$ cat config.mk
export PLATFORM = ihp-sg13g2
export DESIGN_NAME = pipe_ctrl
export DESIGN_NICKNAME = d
export VERILOG_FILES = /design/src/rtl/pipe_ctrl_pkg.sv /design/src/rtl/pipe_ctrl_hazard_detect.sv /design/src/rtl/pipe_ctrl.sv
export SDC_FILE = /design/constraint.sdc
export NUM_CORES = 1
export LEC_CHECK = 0
export BUFFER_PORTS_ARGS = -buffer_cell sg13g2_buf_2
export CORE_MARGIN = 25
export CORE_UTILIZATION = 54
export DETAILED_ROUTE_END_ITERATION = 10
export GPL_ROUTABILITY_DRIVEN = 0
export GPL_TIMING_DRIVEN = 0
export PLACE_DENSITY = 0.95
export SKIP_LAST_GASP = 1
export SLEW_MARGIN = 20
export SYNTH_ARGS = -nofsm -noshare
export SYNTH_HDL_FRONTEND = slang
export SYNTH_SLANG_ARGS = --single-unit
$ cat constraint.sdc
create_clock -name clk -period 1.9 [get_ports clk]
set_input_delay 0.38 -clock clk [delete_from_list [all_inputs] [get_ports clk]]
set_output_delay 0.38 -clock clk [all_outputs]
set_load 0.02 [all_outputs]
$ cat src/rtl/pipe_ctrl_pkg.sv
// Shared definitions for the pipeline controller: stage indices, FSM states
// and the per-hazard stall/bubble vectors built from the stage indices.
package pipe_ctrl_pkg;

   localparam int unsigned STG_F = 0;
   localparam int unsigned STG_D = 1;
   localparam int unsigned STG_E = 2;
   localparam int unsigned STG_M = 3;
   localparam int unsigned STG_W = 4;

   localparam int unsigned N_STG = 5;

   // Architectural zero register never creates a dependency.
   localparam logic [4:0] REG_ZERO = 5'd0;

   typedef enum logic {
      RUN        = 1'b0,
      REDIR_WAIT = 1'b1
   } pipe_ctrl_state_t;

   // A wait in stage k holds every stage up to k and drains k+1.
   localparam logic [N_STG-1:0] BUBBLE_DMEM   = N_STG'(1 << STG_W);
   localparam logic [N_STG-1:0] STALL_DMEM    = BUBBLE_DMEM - N_STG'(1);
   localparam logic [N_STG-1:0] BUBBLE_MULDIV = N_STG'(1 << STG_M);
   localparam logic [N_STG-1:0] STALL_MULDIV  = BUBBLE_MULDIV - N_STG'(1);
   localparam logic [N_STG-1:0] BUBBLE_LDUSE  = N_STG'(1 << STG_E);
   localparam logic [N_STG-1:0] STALL_LDUSE   = BUBBLE_LDUSE - N_STG'(1);
   localparam logic [N_STG-1:0] BUBBLE_IMEM   = N_STG'(1 << STG_D);
   localparam logic [N_STG-1:0] STALL_IMEM    = N_STG'(1 << STG_F);
   // A taken branch squashes the two younger instructions in D and E.
   localparam logic [N_STG-1:0] BUBBLE_BR     = N_STG'((1 << STG_D) | (1 << STG_E));

endpackage : pipe_ctrl_pkg

$ cat src/rtl/pipe_ctrl_hazard_detect.sv
// Load-use comparator: flags a D-stage source that depends on a load in E.
module hazard_detect
   import pipe_ctrl_pkg::*;
(
   input  logic       e_memread_in,
   input  logic [4:0] e_rd_in,
   input  logic [4:0] d_rs1_in,
   input  logic [4:0] d_rs2_in,
   input  logic       d_uses_rs1_in,
   input  logic       d_uses_rs2_in,
   output logic       load_use_out
);

   logic rs1_hit;
   logic rs2_hit;

   assign rs1_hit      = d_uses_rs1_in && (d_rs1_in == e_rd_in);
   assign rs2_hit      = d_uses_rs2_in && (d_rs2_in == e_rd_in);
   assign load_use_out = e_memread_in && (e_rd_in != REG_ZERO) && (rs1_hit || rs2_hit);

endmodule : hazard_detect

$ cat src/rtl/pipe_ctrl.sv
// Pipeline hazard controller: prioritised stall/bubble generation, branch
// redirect with deferral while a fetch is outstanding.
// Optional feature macro: PIPE_CTRL_PERF_EN enables the stall/redirect
// performance counters; without it both counter ports read 0.
module pipe_ctrl
   import pipe_ctrl_pkg::*;
(
   input  logic        clk,
   input  logic        reset,
   input  logic        imem_busy_in,
   input  logic        dmem_busy_in,
   input  logic        muldiv_busy_in,
   input  logic        e_memread_in,
   input  logic [4:0]  e_rd_in,
   input  logic [4:0]  d_rs1_in,
   input  logic [4:0]  d_rs2_in,
   input  logic        d_uses_rs1_in,
   input  logic        d_uses_rs2_in,
   input  logic        br_taken_in,
   input  logic [63:0] br_target_in,
   output logic [4:0]  stall_out,
   output logic [4:0]  bubble_out,
   output logic        redirect_out,
   output logic [63:0] redirect_pc_out,
   output logic [31:0] stall_cnt_out,
   output logic [31:0] redir_cnt_out
);

   pipe_ctrl_state_t state_q, state_d;
   logic [63:0]      pend_pc_q, pend_pc_d;
   logic             load_use;

   hazard_detect u_hazard_detect (
      .e_memread_in  (e_memread_in),
      .e_rd_in       (e_rd_in),
      .d_rs1_in      (d_rs1_in),
      .d_rs2_in      (d_rs2_in),
      .d_uses_rs1_in (d_uses_rs1_in),
      .d_uses_rs2_in (d_uses_rs2_in),
      .load_use_out  (load_use)
   );

   // Priority mux and next-state logic for the redirect FSM.
   always_comb begin
      // NOTE: every output gets a default first so no path leaves it unassigned (no latch).
      state_d         = state_q;
      pend_pc_d       = pend_pc_q;
      stall_out       = '0;
      bubble_out      = '0;
      redirect_out    = 1'b0;
      redirect_pc_out = '0;

      if (dmem_busy_in) begin
         stall_out  = STALL_DMEM;
         bubble_out = BUBBLE_DMEM;
      end else if (muldiv_busy_in) begin
         stall_out  = STALL_MULDIV;
         bubble_out = BUBBLE_MULDIV;
      end else if (state_q == REDIR_WAIT) begin
         // D and E already hold bubbles here, so neither a load-use nor a
         // new branch can be real; only the outstanding fetch matters.
         if (imem_busy_in) begin
            stall_out  = STALL_IMEM;
            bubble_out = BUBBLE_IMEM;
         end else if (!reset) begin
            redirect_out    = 1'b1;
            redirect_pc_out = pend_pc_q;
            bubble_out      = BUBBLE_IMEM;
            state_d         = RUN;
         end
      end else if (load_use) begin
         stall_out  = STALL_LDUSE;
         bubble_out = BUBBLE_LDUSE;
      end else if (br_taken_in) begin
         bubble_out = BUBBLE_BR;
         if (imem_busy_in) begin
            stall_out = STALL_IMEM;
            pend_pc_d = br_target_in;
            state_d   = REDIR_WAIT;
         end else begin
            redirect_out    = 1'b1;
            redirect_pc_out = br_target_in;
         end
      end else if (imem_busy_in) begin
         stall_out  = STALL_IMEM;
         bubble_out = BUBBLE_IMEM;
      end

      // A back-end wait during REDIR_WAIT keeps squashing D; D already holds
      // a bubble, so reloading zero is the same as holding and keeps stall
      // and bubble disjoint.
      if ((state_q == REDIR_WAIT) && (dmem_busy_in || muldiv_busy_in)) begin
         bubble_out[STG_D] = 1'b1;
         stall_out[STG_D]  = 1'b0;
      end
   end

   // FSM state and pending redirect target.
   always_ff @(posedge clk) begin
      // NOTE: sequential state uses non-blocking assignments so every flop samples pre-edge values.
      if (reset) begin
         state_q   <= RUN;
         pend_pc_q <= '0;
      end else begin
         state_q   <= state_d;
         pend_pc_q <= pend_pc_d;
      end
   end

`ifdef PIPE_CTRL_PERF_EN
   logic [31:0] stall_cnt_q, stall_cnt_d;
   logic [31:0] redir_cnt_q, redir_cnt_d;

   // Free-running event counters, wrapping at 2^32.
   always_comb begin
      stall_cnt_d = stall_cnt_q + 32'(|stall_out);
      redir_cnt_d = redir_cnt_q + 32'(redirect_out);
   end

   // Counter registers.
   always_ff @(posedge clk) begin
      if (reset) begin
         stall_cnt_q <= '0;
         redir_cnt_q <= '0;
      end else begin
         stall_cnt_q <= stall_cnt_d;
         redir_cnt_q <= redir_cnt_d;
      end
   end

   assign stall_cnt_out = stall_cnt_q;
   assign redir_cnt_out = redir_cnt_q;
`else
   assign stall_cnt_out = '0;
   assign redir_cnt_out = '0;
`endif

endmodule : pipe_ctrl

$ cat ihp-sg13g2_excerpts/config.mk
# Excerpt of ihp-sg13g2/config.mk
# The design's config.mk overrides what is set with ?=.
export DONT_USE_CELLS += \
sg13g2_lgcp_1 \
sg13g2_sighold \
sg13g2_slgcp_1 \
sg13g2_dfrbp_2
export IO_PLACER_V ?= Metal2
export IO_PLACER_H ?= Metal3
export MIN_ROUTING_LAYER    ?= Metal2
export MAX_ROUTING_LAYER    ?= Metal5
$ cat ihp-sg13g2_excerpts/tech.lef
# Excerpt of ihp-sg13g2/lef/sg13g2_tech.lef
LAYER Metal2
  TYPE ROUTING ;
  DIRECTION VERTICAL ;
  PITCH 0.48 ;
  WIDTH 0.20 ;
END Metal2
LAYER Metal3
  TYPE ROUTING ;
  DIRECTION HORIZONTAL ;
  PITCH 0.42 ;
  WIDTH 0.20 ;
END Metal3
LAYER Metal4
  TYPE ROUTING ;
  DIRECTION VERTICAL ;
  PITCH 0.48 ;
  WIDTH 0.20 ;
END Metal4
LAYER Metal5
  TYPE ROUTING ;
  DIRECTION HORIZONTAL ;
  PITCH 0.42 ;
  WIDTH 0.20 ;
END Metal5
# Excerpt of ihp-sg13g2/lef/sg13g2_stdcell.lef
SITE CoreSite
  CLASS CORE ;
  SIZE 0.48 BY 3.78 ;
END CoreSite
$ cat ihp-sg13g2_excerpts/setRC.tcl
# Excerpt of ihp-sg13g2/setRC.tcl
# Resistance in kohm and capacitance in pF, per um of wire. Final timing uses extracted values instead.
set_layer_rc -layer Metal2 -resistance 2.53519E-03 -capacitance 1.69121E-04
set_layer_rc -layer Metal3 -resistance 1.54329E-03 -capacitance 1.82832E-04
set_layer_rc -layer Metal4 -resistance 6.31424E-04 -capacitance 1.66454E-04
set_layer_rc -layer Metal5 -resistance 6.84051E-04 -capacitance 8.57431E-05
set_wire_rc -signal -resistance 2.07259E-03 -capacitance 1.73072E-04
set_wire_rc -clock -resistance 2.48603E-03 -capacitance 1.44812E-04
$ cat ihp-sg13g2_excerpts/cells.lib
/* Parts of the Liberty data used for synthesis and timing (excerpt, values as in the source).
   Cells: for some kinds of gate, the type with the most total area after synthesis (run 1). Some
   cells of the worst setup path after synthesis (run 1) are included. Delay tables are given for
   some arcs of that path. Other cells, attributes and tables are omitted. */
/* ihp-sg13g2/lib/sg13g2_stdcell_typ_1p20V_25C.lib */
library (sg13g2_stdcell_typ_1p20V_25C) {
  delay_model : table_lookup;
  capacitive_load_unit (1,pf);
  leakage_power_unit : "1pW";
  time_unit : "1ns";
  voltage_unit : "1V";
  nom_temperature : 25;
  nom_voltage : 1.2;
  operating_conditions (sg13g2_stdcell_typ_1p20V_25C) {
    process : 1;
    temperature : 25;
    voltage : 1.2;
  }
  lu_table_template (TIMING_DELAY_7x7ds1) {
    variable_1 : input_net_transition;
    variable_2 : total_output_net_capacitance;
  }
  cell (sg13g2_a21oi_1) {
    area : 9.072;
    cell_leakage_power : 114.477;
    pin (Y) {
      direction : "output";
      function : "!((A1*A2)+B1)";
      max_capacitance : 0.3;
    }
    pin (A1) {
      direction : "input";
      capacitance : 0.00301392;
      rise_capacitance : 0.00298592;
      fall_capacitance : 0.00304192;
    }
    pin (A2) {
      direction : "input";
      capacitance : 0.00304949;
      rise_capacitance : 0.00309582;
      fall_capacitance : 0.00300316;
    }
    pin (B1) {
      direction : "input";
      capacitance : 0.00287829;
      rise_capacitance : 0.0029488;
      fall_capacitance : 0.00280779;
    }
  }
  cell (sg13g2_and4_1) {
    area : 14.5152;
    cell_leakage_power : 151.909;
    pin (X) {
      direction : "output";
      function : "(A*B*C*D)";
      max_capacitance : 0.3;
    }
    pin (A) {
      direction : "input";
      capacitance : 0.00236977;
      rise_capacitance : 0.0023564;
      fall_capacitance : 0.00238314;
    }
    pin (B) {
      direction : "input";
      capacitance : 0.00249579;
      rise_capacitance : 0.00253026;
      fall_capacitance : 0.00246131;
    }
    pin (C) {
      direction : "input";
      capacitance : 0.00249119;
      rise_capacitance : 0.00253497;
      fall_capacitance : 0.00244741;
    }
    pin (D) {
      direction : "input";
      capacitance : 0.00249915;
      rise_capacitance : 0.00255237;
      fall_capacitance : 0.00244592;
    }
  }
  cell (sg13g2_buf_8) {
    area : 23.5872;
    pin (X) {
      direction : "output";
      function : "A";
      max_capacitance : 2.4;
      timing () {
        related_pin : "A";
        timing_sense : positive_unate;
        timing_type : combinational;
        cell_fall (TIMING_DELAY_7x7ds1) {
          index_1 ("0.0186, 0.0966, 0.174, 0.3294, 0.6408, 1.263, 2.5074");
          index_2 ("0.001, 0.1872, 0.312, 0.5184, 0.864, 1.44, 2.4");
          values ( \
            "0.0630408, 0.128584, 0.164302, 0.222447, 0.319423, 0.480942, 0.749679", \
            "0.100198, 0.166951, 0.202729, 0.260967, 0.357986, 0.519298, 0.787991", \
            "0.124937, 0.193854, 0.229647, 0.287936, 0.384826, 0.546217, 0.814808", \
            "0.160674, 0.234479, 0.270332, 0.328381, 0.425315, 0.58644, 0.855168", \
            "0.209615, 0.292884, 0.329405, 0.386781, 0.483137, 0.643491, 0.912004", \
            "0.270826, 0.368124, 0.405768, 0.465241, 0.5607, 0.720198, 0.98756", \
            "0.347584, 0.465706, 0.509064, 0.569767, 0.666411, 0.82741, 1.09411" \
          );
        }
      }
    }
    pin (A) {
      direction : "input";
      capacitance : 0.00856578;
      rise_capacitance : 0.00870885;
      fall_capacitance : 0.00842272;
    }
  }
  cell (sg13g2_dfrbpq_1) {
    area : 48.9888;
    cell_leakage_power : 510.516;
    pin (Q) {
      direction : "output";
      function : "IQ";
      max_capacitance : 0.3;
    }
    pin (CLK) {
      direction : "input";
      capacitance : 0.00276968;
      rise_capacitance : 0.00296935;
      fall_capacitance : 0.00253673;
    }
    pin (D) {
      direction : "input";
      capacitance : 0.00141962;
      rise_capacitance : 0.00140953;
      fall_capacitance : 0.00142972;
    }
    pin (RESET_B) {
      direction : "input";
      capacitance : 0.00508666;
      rise_capacitance : 0.00509659;
      fall_capacitance : 0.00507838;
    }
    ff (IQ,IQN) {
      clear : "RESET_B'";
      clocked_on : "CLK";
      next_state : "D";
    }
  }
  cell (sg13g2_nand2_1) {
    area : 7.2576;
    cell_leakage_power : 81.2456;
    pin (Y) {
      direction : "output";
      function : "!(A*B)";
      max_capacitance : 0.3;
    }
    pin (A) {
      direction : "input";
      capacitance : 0.00288593;
      rise_capacitance : 0.00292764;
      fall_capacitance : 0.00284422;
    }
    pin (B) {
      direction : "input";
      capacitance : 0.00297812;
      rise_capacitance : 0.00309603;
      fall_capacitance : 0.0028602;
    }
  }
  cell (sg13g2_o21ai_1) {
    area : 9.072;
    pin (Y) {
      direction : "output";
      function : "!((A1+A2)*B1)";
      max_capacitance : 0.3;
      timing () {
        related_pin : "A1";
        timing_sense : negative_unate;
        timing_type : combinational;
        cell_fall (TIMING_DELAY_7x7ds1) {
          index_1 ("0.0186, 0.0966, 0.174, 0.3294, 0.6408, 1.263, 2.5074");
          index_2 ("0.001, 0.0234, 0.039, 0.0648, 0.108, 0.18, 0.3");
          values ( \
            "0.0463427, 0.141384, 0.206096, 0.312835, 0.491527, 0.788969, 1.28459", \
            "0.0732122, 0.176555, 0.241735, 0.348663, 0.527427, 0.824863, 1.32033", \
            "0.089886, 0.206298, 0.274053, 0.382101, 0.560917, 0.858647, 1.35448", \
            "0.11147, 0.254549, 0.329951, 0.444608, 0.626838, 0.925009, 1.42063", \
            "0.137592, 0.328458, 0.419869, 0.550991, 0.749079, 1.05726, 1.55546", \
            "0.166737, 0.433131, 0.552685, 0.716619, 0.949946, 1.29328, 1.81636", \
            "0.199399, 0.565233, 0.732938, 0.954609, 1.25187, 1.66783, 2.264" \
          );
        }
      }
    }
    pin (A1) {
      direction : "input";
      capacitance : 0.00337155;
      rise_capacitance : 0.00346418;
      fall_capacitance : 0.00327892;
    }
    pin (A2) {
      direction : "input";
      capacitance : 0.0033406;
      rise_capacitance : 0.00352754;
      fall_capacitance : 0.00315366;
    }
    pin (B1) {
      direction : "input";
      capacitance : 0.00320963;
      rise_capacitance : 0.00329962;
      fall_capacitance : 0.00311964;
    }
  }
}
==> Cells and area after synthesis (run 1), for the excerpt's cell types <==
{ "synth_cells_by_type": {"columns": ["cell_type", "n", "total_area_um2"], "rows": [
  ["dfrbpq_1", 65, 3184.3],
  ["nand2_1", 192, 1393.5],
  ["a21oi_1", 129, 1170.3],
  ["and4_1", 64, 929.0],
  ["o21ai_1", 69, 626.0],
  ["buf_8", 2, 47.2],
  ["types not in the excerpt (24)", 387, 3568.9],
  ["total", 908, 10919.0]
]} }

==> Worst setup path after synthesis (run 1), arc by arc <==
No wires, ideal clock.
{ "synth_launch": {"kind": "input to output", "input_arrival_ns": 0.3800} }
{ "synth_arcs": {"columns": ["cell_type", "arc", "edge_in_out", "input_transition_ns", "fanout", "load_pF", "cell_delay_ns"], "rows": [
  ["or4_1", "A->X", "fall->fall", 0.0000, 1, 0.0032, 0.1884],
  ["o21ai_1", "A2->Y", "fall->rise", 0.0426, 1, 0.0027, 0.0794],
  ["buf_2", "A->X", "rise->rise", 0.0667, 7, 0.0188, 0.1066],
  ["o21ai_1", "A1->Y", "rise->fall", 0.0510, 1, 0.0026, 0.0644],
  ["buf_2", "A->X", "fall->fall", 0.0411, 2, 0.0110, 0.0850],
  ["buf_8", "A->X", "fall->fall", 0.0309, 10, 0.0996, 0.1037],
  ["buf_16", "A->X", "fall->fall", 0.0525, 10, 0.0315, 0.0847],
  ["o21ai_1", "A2->Y", "fall->rise", 0.0230, 1, 0.0200, 0.1944]
]} }
{ "synth_capture": {"arrival_time_ns": 1.2867, "required_ns": 1.5200, "setup_slack_ns": 0.2333} }

==> impl_metrics.tcl, run 1 <==
set metrics [dict create \
    die_w_um 192 \
    synth-xor-area-share_pct 1.33 \
    drt-metal2-wl_mm 17.5 \
    setup_slack_ns -0.136 \
    r2r_slack_ns 0.21 \
    synth_comb_area_leader "simple AND/OR/NAND/NOR gates" \
    yosysSeqAreaShare_pct 29.2 \
    avgSynthCellArea_sq_um 12.0 \
    synth.mux.area_fraction_pct 0 \
    fmax_mhz 491 \
    h-tree-depth 4 \
    dieArea_sq_um 36900 \
    globalRouteOverflowTotal 0 \
    ys_ff_latch 65 \
    cp.required_ns 1.52 \
    peakVddDrop_mv 9.36 \
    power_leakage_nw 390 \
    portBuffers 159 \
    cp.arrival_ns 1.66 \
    core_area_sq_um 19800 \
    post_drt_wl_per_cell_um 26.7 \
    powerDensity_nw_per_um2 282 \
    status "finished, violations left" \
    final_cell_area_sq_um 15600 \
    fin_skew_ns 0.00566 \
    synth_simple_gate_area_share_pct 36.0 \
    critical_path_buf_inv_count 7 \
    vias 7840 \
    top_layer "Metal5" \
    synth_warnings 1 \
    syn2layout_area_growth_pct 42.4 \
    ant_nets 0 \
    violations "max-fanout violations, negative setup slack" \
    drive_gt1_share_pct 19.4 \
    wl_metal4_mm 3.11 \
    worstSkewPairLatency_ns 0.29 \
    cpLargestDelayFamily "buffers and inverters" \
    p_seq_share_pct 44.0 \
    p_int_mw 3.43 \
    root_buffer "buf_8" \
    cts_hold_buf 0 \
    pwr-share-clk_pct 42.1 \
    drv_fanout 1 \
    drt_pass1_iterations 5 \
    path_common_cell "buf_16" \
    first_global_vias 7614 \
    finalCriticalPeriod_ns 2.04 \
    cts_tree "built" \
    max_slew_margin_pct 91.6 \
    layout.nets 1408 \
    dpl.hpwl_mm 27.2 \
    dp_cells 1280 \
    grt_max_degree 17 \
    post_dp_cell_area_sq_um 13900 \
    yosysTopAreaCell "dfrbpq_1" \
    post-route-drc-count 0 \
    clock_sinks 65 \
    crit_type "primary input to output port" \
    drtIter0Drc 726 \
    cpMaxStageDelayCell "or4_1" \
    pwr-share-comb_pct 13.9 \
    period_share_pct 107 \
    crit_path_max_fanout 8 \
    hold_slack_ns 0.317 \
    grt_antenna_before_repair 0 \
    crit_chain "buf_16 > or4_1 > o21ai_1 > buf_4 > o21ai_1 > buf_8 > buf_16 > buf_16 > buf_16 > o21ai_1 > buf_2" \
    cts_buffer_depth 2 \
    diodes 0 \
    synth_top_area_share_pct 29.2 \
    track_usage_pct 12.6 \
    synth_area_leaders "dfrbpq_1 29%, nand2_1 13%, a21oi_1 11%" \
    num_io_pins 227 \
    totalWireLength_mm 35.6 \
    synth_cell_types 30 \
    fin_total_pwr_mw 4.38 \
    min_path_type "primary input to flop" \
    slowest_delay_ns 0.21 \
    end_kind "output port" \
    rsz0062_at_grt "true" \
    synth_cells 908 \
    stdcell_count 1333 \
    grt_pass1_wl_mm 53.1 \
    tightest_slew_ns 0.211 \
    synth_area_sq_um 10900 \
    via_per_inst 5.88 \
    worstSetupStartpointType "primary input" \
    slew_violations 0 \
    row_count 37 \
    drv_cap 0 \
    tap-cell-count 0 \
    cts_inserted_buffers 17 \
    p_sw_mw 0.951 \
    die_h_um 192 \
    swShare_pct 21.7 \
    synth_compound_area_share_pct 16.7 \
    path_clk_slew_ns 0.03 \
    start_util_pct 55.1 \
    final_util_pct 78.5 \
    setup_viol 52 \
    dr_wl_metal3_mm 14.9 \
    final_hold_viol_count 0 \
]
final timing paths:
check | start | endpoint | depth (start not counted)
worst max register to register | state_q | pend_pc_q[50] | 10
worst min register to register | state_q | state_q | 2
worst min-delay path | imem_busy_in | state_q | 3
worst max-delay path | e_rd_in[0] | redirect_pc_out[43] | 11
layout by cell type (no fill, tap or decap), drive strengths merged:
cell,instances
nor2b,1
nor3,4
tielo,66
or3,64
nor4,2
nand2b,3
a21oi,129
and4,64
buf,438
nand3,65
xnor2,2
dfrbpq,65
or4,1
tiehi,65
o21ai,69
a22oi,1
and2,4
nor2,4
inv,83
a221oi,1
nand4,1
or2,1
nand2,192
xor2,8
power by group through the flow:
stage / logic (mW) / registers [mW] / clock network, mW
4_1_cts: 0.555 / 1.93 / 1.86
3_3_place_gp: 0.473 / 1.94 / 0
5_1_grt: 0.656 / 1.93 / 1.92
2_1_floorplan: 0.313 / 1.94 / 0
3_5_place_dp: 0.518 / 1.95 / 0
6_report: 0.607 / 1.93 / 1.85
worst min-delay path: stages:
cell and delay (ns):
buf_2 0.08, nand4_1 0.05, o21ai_1 0.06
cells by family after synthesis:
| family | after synthesis |
|---|---|
| and+or+nand+nor | 406 |
| buffers and inverters | 225 |
| AOI/OAI and AO/OA | 200 |
| DFF | 65 |
| xor gates and xnor gates | 10 |
| other | 2 |
stage by stage:
step           worst slack (ns)  setup TNS, ns
2_1_floorplan             0.233              0
3_3_place_gp            -0.0606         -0.122
3_5_place_dp             -0.697         -33.08
4_1_cts                 -0.0772          -2.44
5_1_grt                  -0.212          -8.20
6_report                 -0.136          -3.47
layout make-up:
cell class,count,area [sq um]
timing repair buffer,267,2820
inverter,68,372
fill,853,4250
tie,131,951
multi-input combinational,616,5940
sequential,65,3190
clock inverter,15,81.6
buffer,154,1460
clock buffer,17,749
metal layers:
metal | vias up | global-route usage, %
Metal1 | 3777 | -
Metal2 | 3504 | 32.1
Metal3 | 553 | 18.8
Metal4 | 6 | 1.06
Metal5 | - | 0
state kept, by name, summed over array words and instances (netlist names):
register / flops
pend_pc_q: 64
state_q: 1
synth_stat cells:
master,count
nand2_1,192
a21oi_1,129
buf_1,115
o21ai_1,69
inv_1,68
dfrbpq_1,65
nand3_1,65
and4_1,64
or3_1,64
buf_2,30
xor2_1,8
buf_16,5
buf_4,5
and2_1,4
nand2b_1,3
nor2_1,3
nor3_1,3
buf_8,2
nor4_1,2
xnor2_1,2
a221oi_1,1
a22oi_1,1
nand4_1,1
nor2_2,1
nor2b_1,1
nor3_2,1
or2_1,1
or4_1,1
tiehi,1
tielo,1
repair_timing:
| action | in CTS | in global routing |
|---|---|---|
| setup endpoints to repair | 65 | 91 |
| gates resized for setup | 51 | 34 |
| pin swaps | 21 | 20 |
| setup buffers | 12 | 13 |
| gates cloned | 0 | 0 |
| hold endpoints to repair | 0 | 0 |
Note: power is estimated with default switching activity, not from simulation.
==> run 2: changes to the inputs <==
--- a/config.mk
+++ b/config.mk
@@ -6,12 +6,14 @@
 export NUM_CORES = 1
 export LEC_CHECK = 0
 export BUFFER_PORTS_ARGS = -buffer_cell sg13g2_buf_2
+export CAP_MARGIN = 0
 export CORE_MARGIN = 25
 export CORE_UTILIZATION = 54
 export DETAILED_ROUTE_END_ITERATION = 10
 export GPL_ROUTABILITY_DRIVEN = 0
 export GPL_TIMING_DRIVEN = 0
 export PLACE_DENSITY = 0.95
+export RECOVER_POWER = 50
 export SKIP_LAST_GASP = 1
 export SLEW_MARGIN = 20
 export SYNTH_ARGS = -nofsm -noshare
==> run 2 against run 1 <==
Against the previous run:
- the flow still finishes with violations (max-fanout violations, negative setup slack)
- maximum frequency is essentially flat
- first-iteration DRC count grew 0.14%
- count of clock-buffer cells in the layout is the same
==> impl_metrics.tcl, run 2 (synthesis results as in run 1) <==
set metrics [dict create \
    max_slew_margin_pct 91.5 \
    largest_register_ffs 64 \
    finalCriticalPeriod_ns 2.04 \
    tap-cell-count 0 \
    die_w_um 192 \
    first_global_vias 7614 \
    fin_skew_ns 0.00585 \
    largest_registers "pend_pc_q (64), state_q (1)" \
    track_usage_pct 12.6 \
    min_path_type "primary input to flop" \
    setup_viol 52 \
    dpl.hpwl_mm 27.2 \
    dr_wl_metal3_mm 14.9 \
    slew_violations 0 \
    row_count 37 \
    cp.required_ns 1.52 \
    period_share_pct 107 \
    diodes 0 \
    layout.nets 1408 \
    post-route-drc-count 0 \
    grt_antenna_before_repair 0 \
    dpl_worst_slack_ns -0.697 \
    root_buffer "buf_8" \
    setup_slack_ns -0.137 \
    crit_type "primary input to output port" \
    drt_pass1_iterations 5 \
    portBuffers 159 \
    clock_sinks 65 \
    cp.arrival_ns 1.66 \
    wl_metal4_mm 3.14 \
    via_per_inst 5.87 \
    cts_inserted_buffers 17 \
    post_drt_wl_per_cell_um 26.7 \
    totalWireLength_mm 35.6 \
    drt-metal2-wl_mm 17.5 \
    fmax_mhz 491 \
    final_hold_viol_count 0 \
    drv_cap 0 \
    path_clk_slew_ns 0.03 \
    worstSetupStartpointType "primary input" \
    start_util_pct 55.1 \
    end_kind "output port" \
    fin_setup_tns_ns -3.56 \
    crit_path_max_fanout 8 \
    drv_fanout 1 \
    core_area_sq_um 19800 \
    regMostFlops "pend_pc_q" \
    dieArea_sq_um 36900 \
    rsz0062_at_grt "true" \
    worstSkewPairLatency_ns 0.29 \
    final_cell_mix "197 x buf_1, 192 x nand2_1, 184 x buf_2, 128 x a21oi_1, 82 x inv_1" \
    globalRouteOverflowTotal 0 \
    ant_nets 0 \
    final_common_cell "buf_1" \
    fill_cells 861 \
    powerDensity_nw_per_um2 282 \
    h-tree-depth 4 \
    power_leakage_nw 390 \
    grt_max_degree 17 \
    final_util_pct 78.4 \
    cts_hold_buf 0 \
    num_io_pins 227 \
    tightest_slew_ns 0.212 \
    cts_tree "built" \
    cts_buffer_depth 2 \
    status "finished, violations left" \
    vias 7825 \
    drive_gt1_share_pct 18.8 \
    peakVddDrop_mv 9.61 \
    syn2layout_area_growth_pct 42.2 \
    violations "max-fanout violations, negative setup slack" \
    grt_pass1_wl_mm 53.1 \
    die_h_um 192 \
    drtIter0Drc 727 \
]
==> run 2: cell types whose count changed in the layout (fill, tap and decap cells not counted) <==
cell / delta
buf_4: -2
buf_2: -6
buf_1: +8
==> run 2: metrics by stage <==
stage	cells	power, mW	hold slack [ns]	cell area [sq um]
final	1333	4.38	0.317	15500
after global routing	1333	4.50	0.320	15500
after CTS	1322	4.34	0.303	15200
after detailed placement	1280	2.46	0.343	13900
after global placement	1196	2.42	0.343	13300
after floorplan	1037	2.25	0.309	11900
==> run 2: path summary, 6_finish.rpt <==
check / from / to / slack [ns] / depth (start not counted)
max reg2reg: state_q / pend_pc_q[50] / 0.20 / 10
max: e_rd_in[0] / redirect_pc_out[43] / -0.14 / 11
min reg2reg: state_q / state_q / 0.36 / 2
min: imem_busy_in / state_q / 0.32 / 3
==> run 2: routing by layer <==
metal   vias to the layer above  track usage [%]  part of all wire [%]
Metal5                        -                0                 0.056
Metal4                        4             1.06                   8.8
Metal3                      546             18.8                    42
Metal2                     3498             32.1                    49
Metal1                     3777                -                     -
==> run 2: power by group <==
| part | switching (mW) | total [mW] | internal (mW) |
|---|---|---|---|
| logic | 0.370 | 0.606 | 0.235 |
| clock network | 0.565 | 1.85 | 1.28 |
| registers | 0.0172 | 1.93 | 1.91 |
| total | 0.952 | 4.38 | 3.43 |
==> run 2: area by class of cell <==
cell class                      count  area [sq um]  share of cell area, %
Multi-Input combinational cell    616          5940                   38.3
Timing Repair Buffer              267          2800                   18.0
Clock buffer                       17           749                   4.83
Buffer                            154          1450                   9.31
Clock inverter                     15          81.6                  0.526
Tie cell                          131           951                   6.12
Sequential cell                    65          3190                   20.5
Inverter                           68           372                   2.40
==> run 2: timing repair <==
action / CTS / global route
endpoints found under the hold margin: 0 / 0
gates cloned: 0 / 0
setup endpoints to repair: 65 / 91
gates resized for setup: 51 / 34
setup buffers: 12 / 13
pin swaps: 21 / 20
==> run 2: critical path, cell delays in order <==
cell and delay (ns):
buf_16 0.06, or4_1 0.21, o21ai_1 0.12, buf_4 0.14, o21ai_1 0.11, buf_8 0.11
buf_16 0.09, buf_16 0.08, buf_16 0.07, o21ai_1 0.15, buf_2 0.15
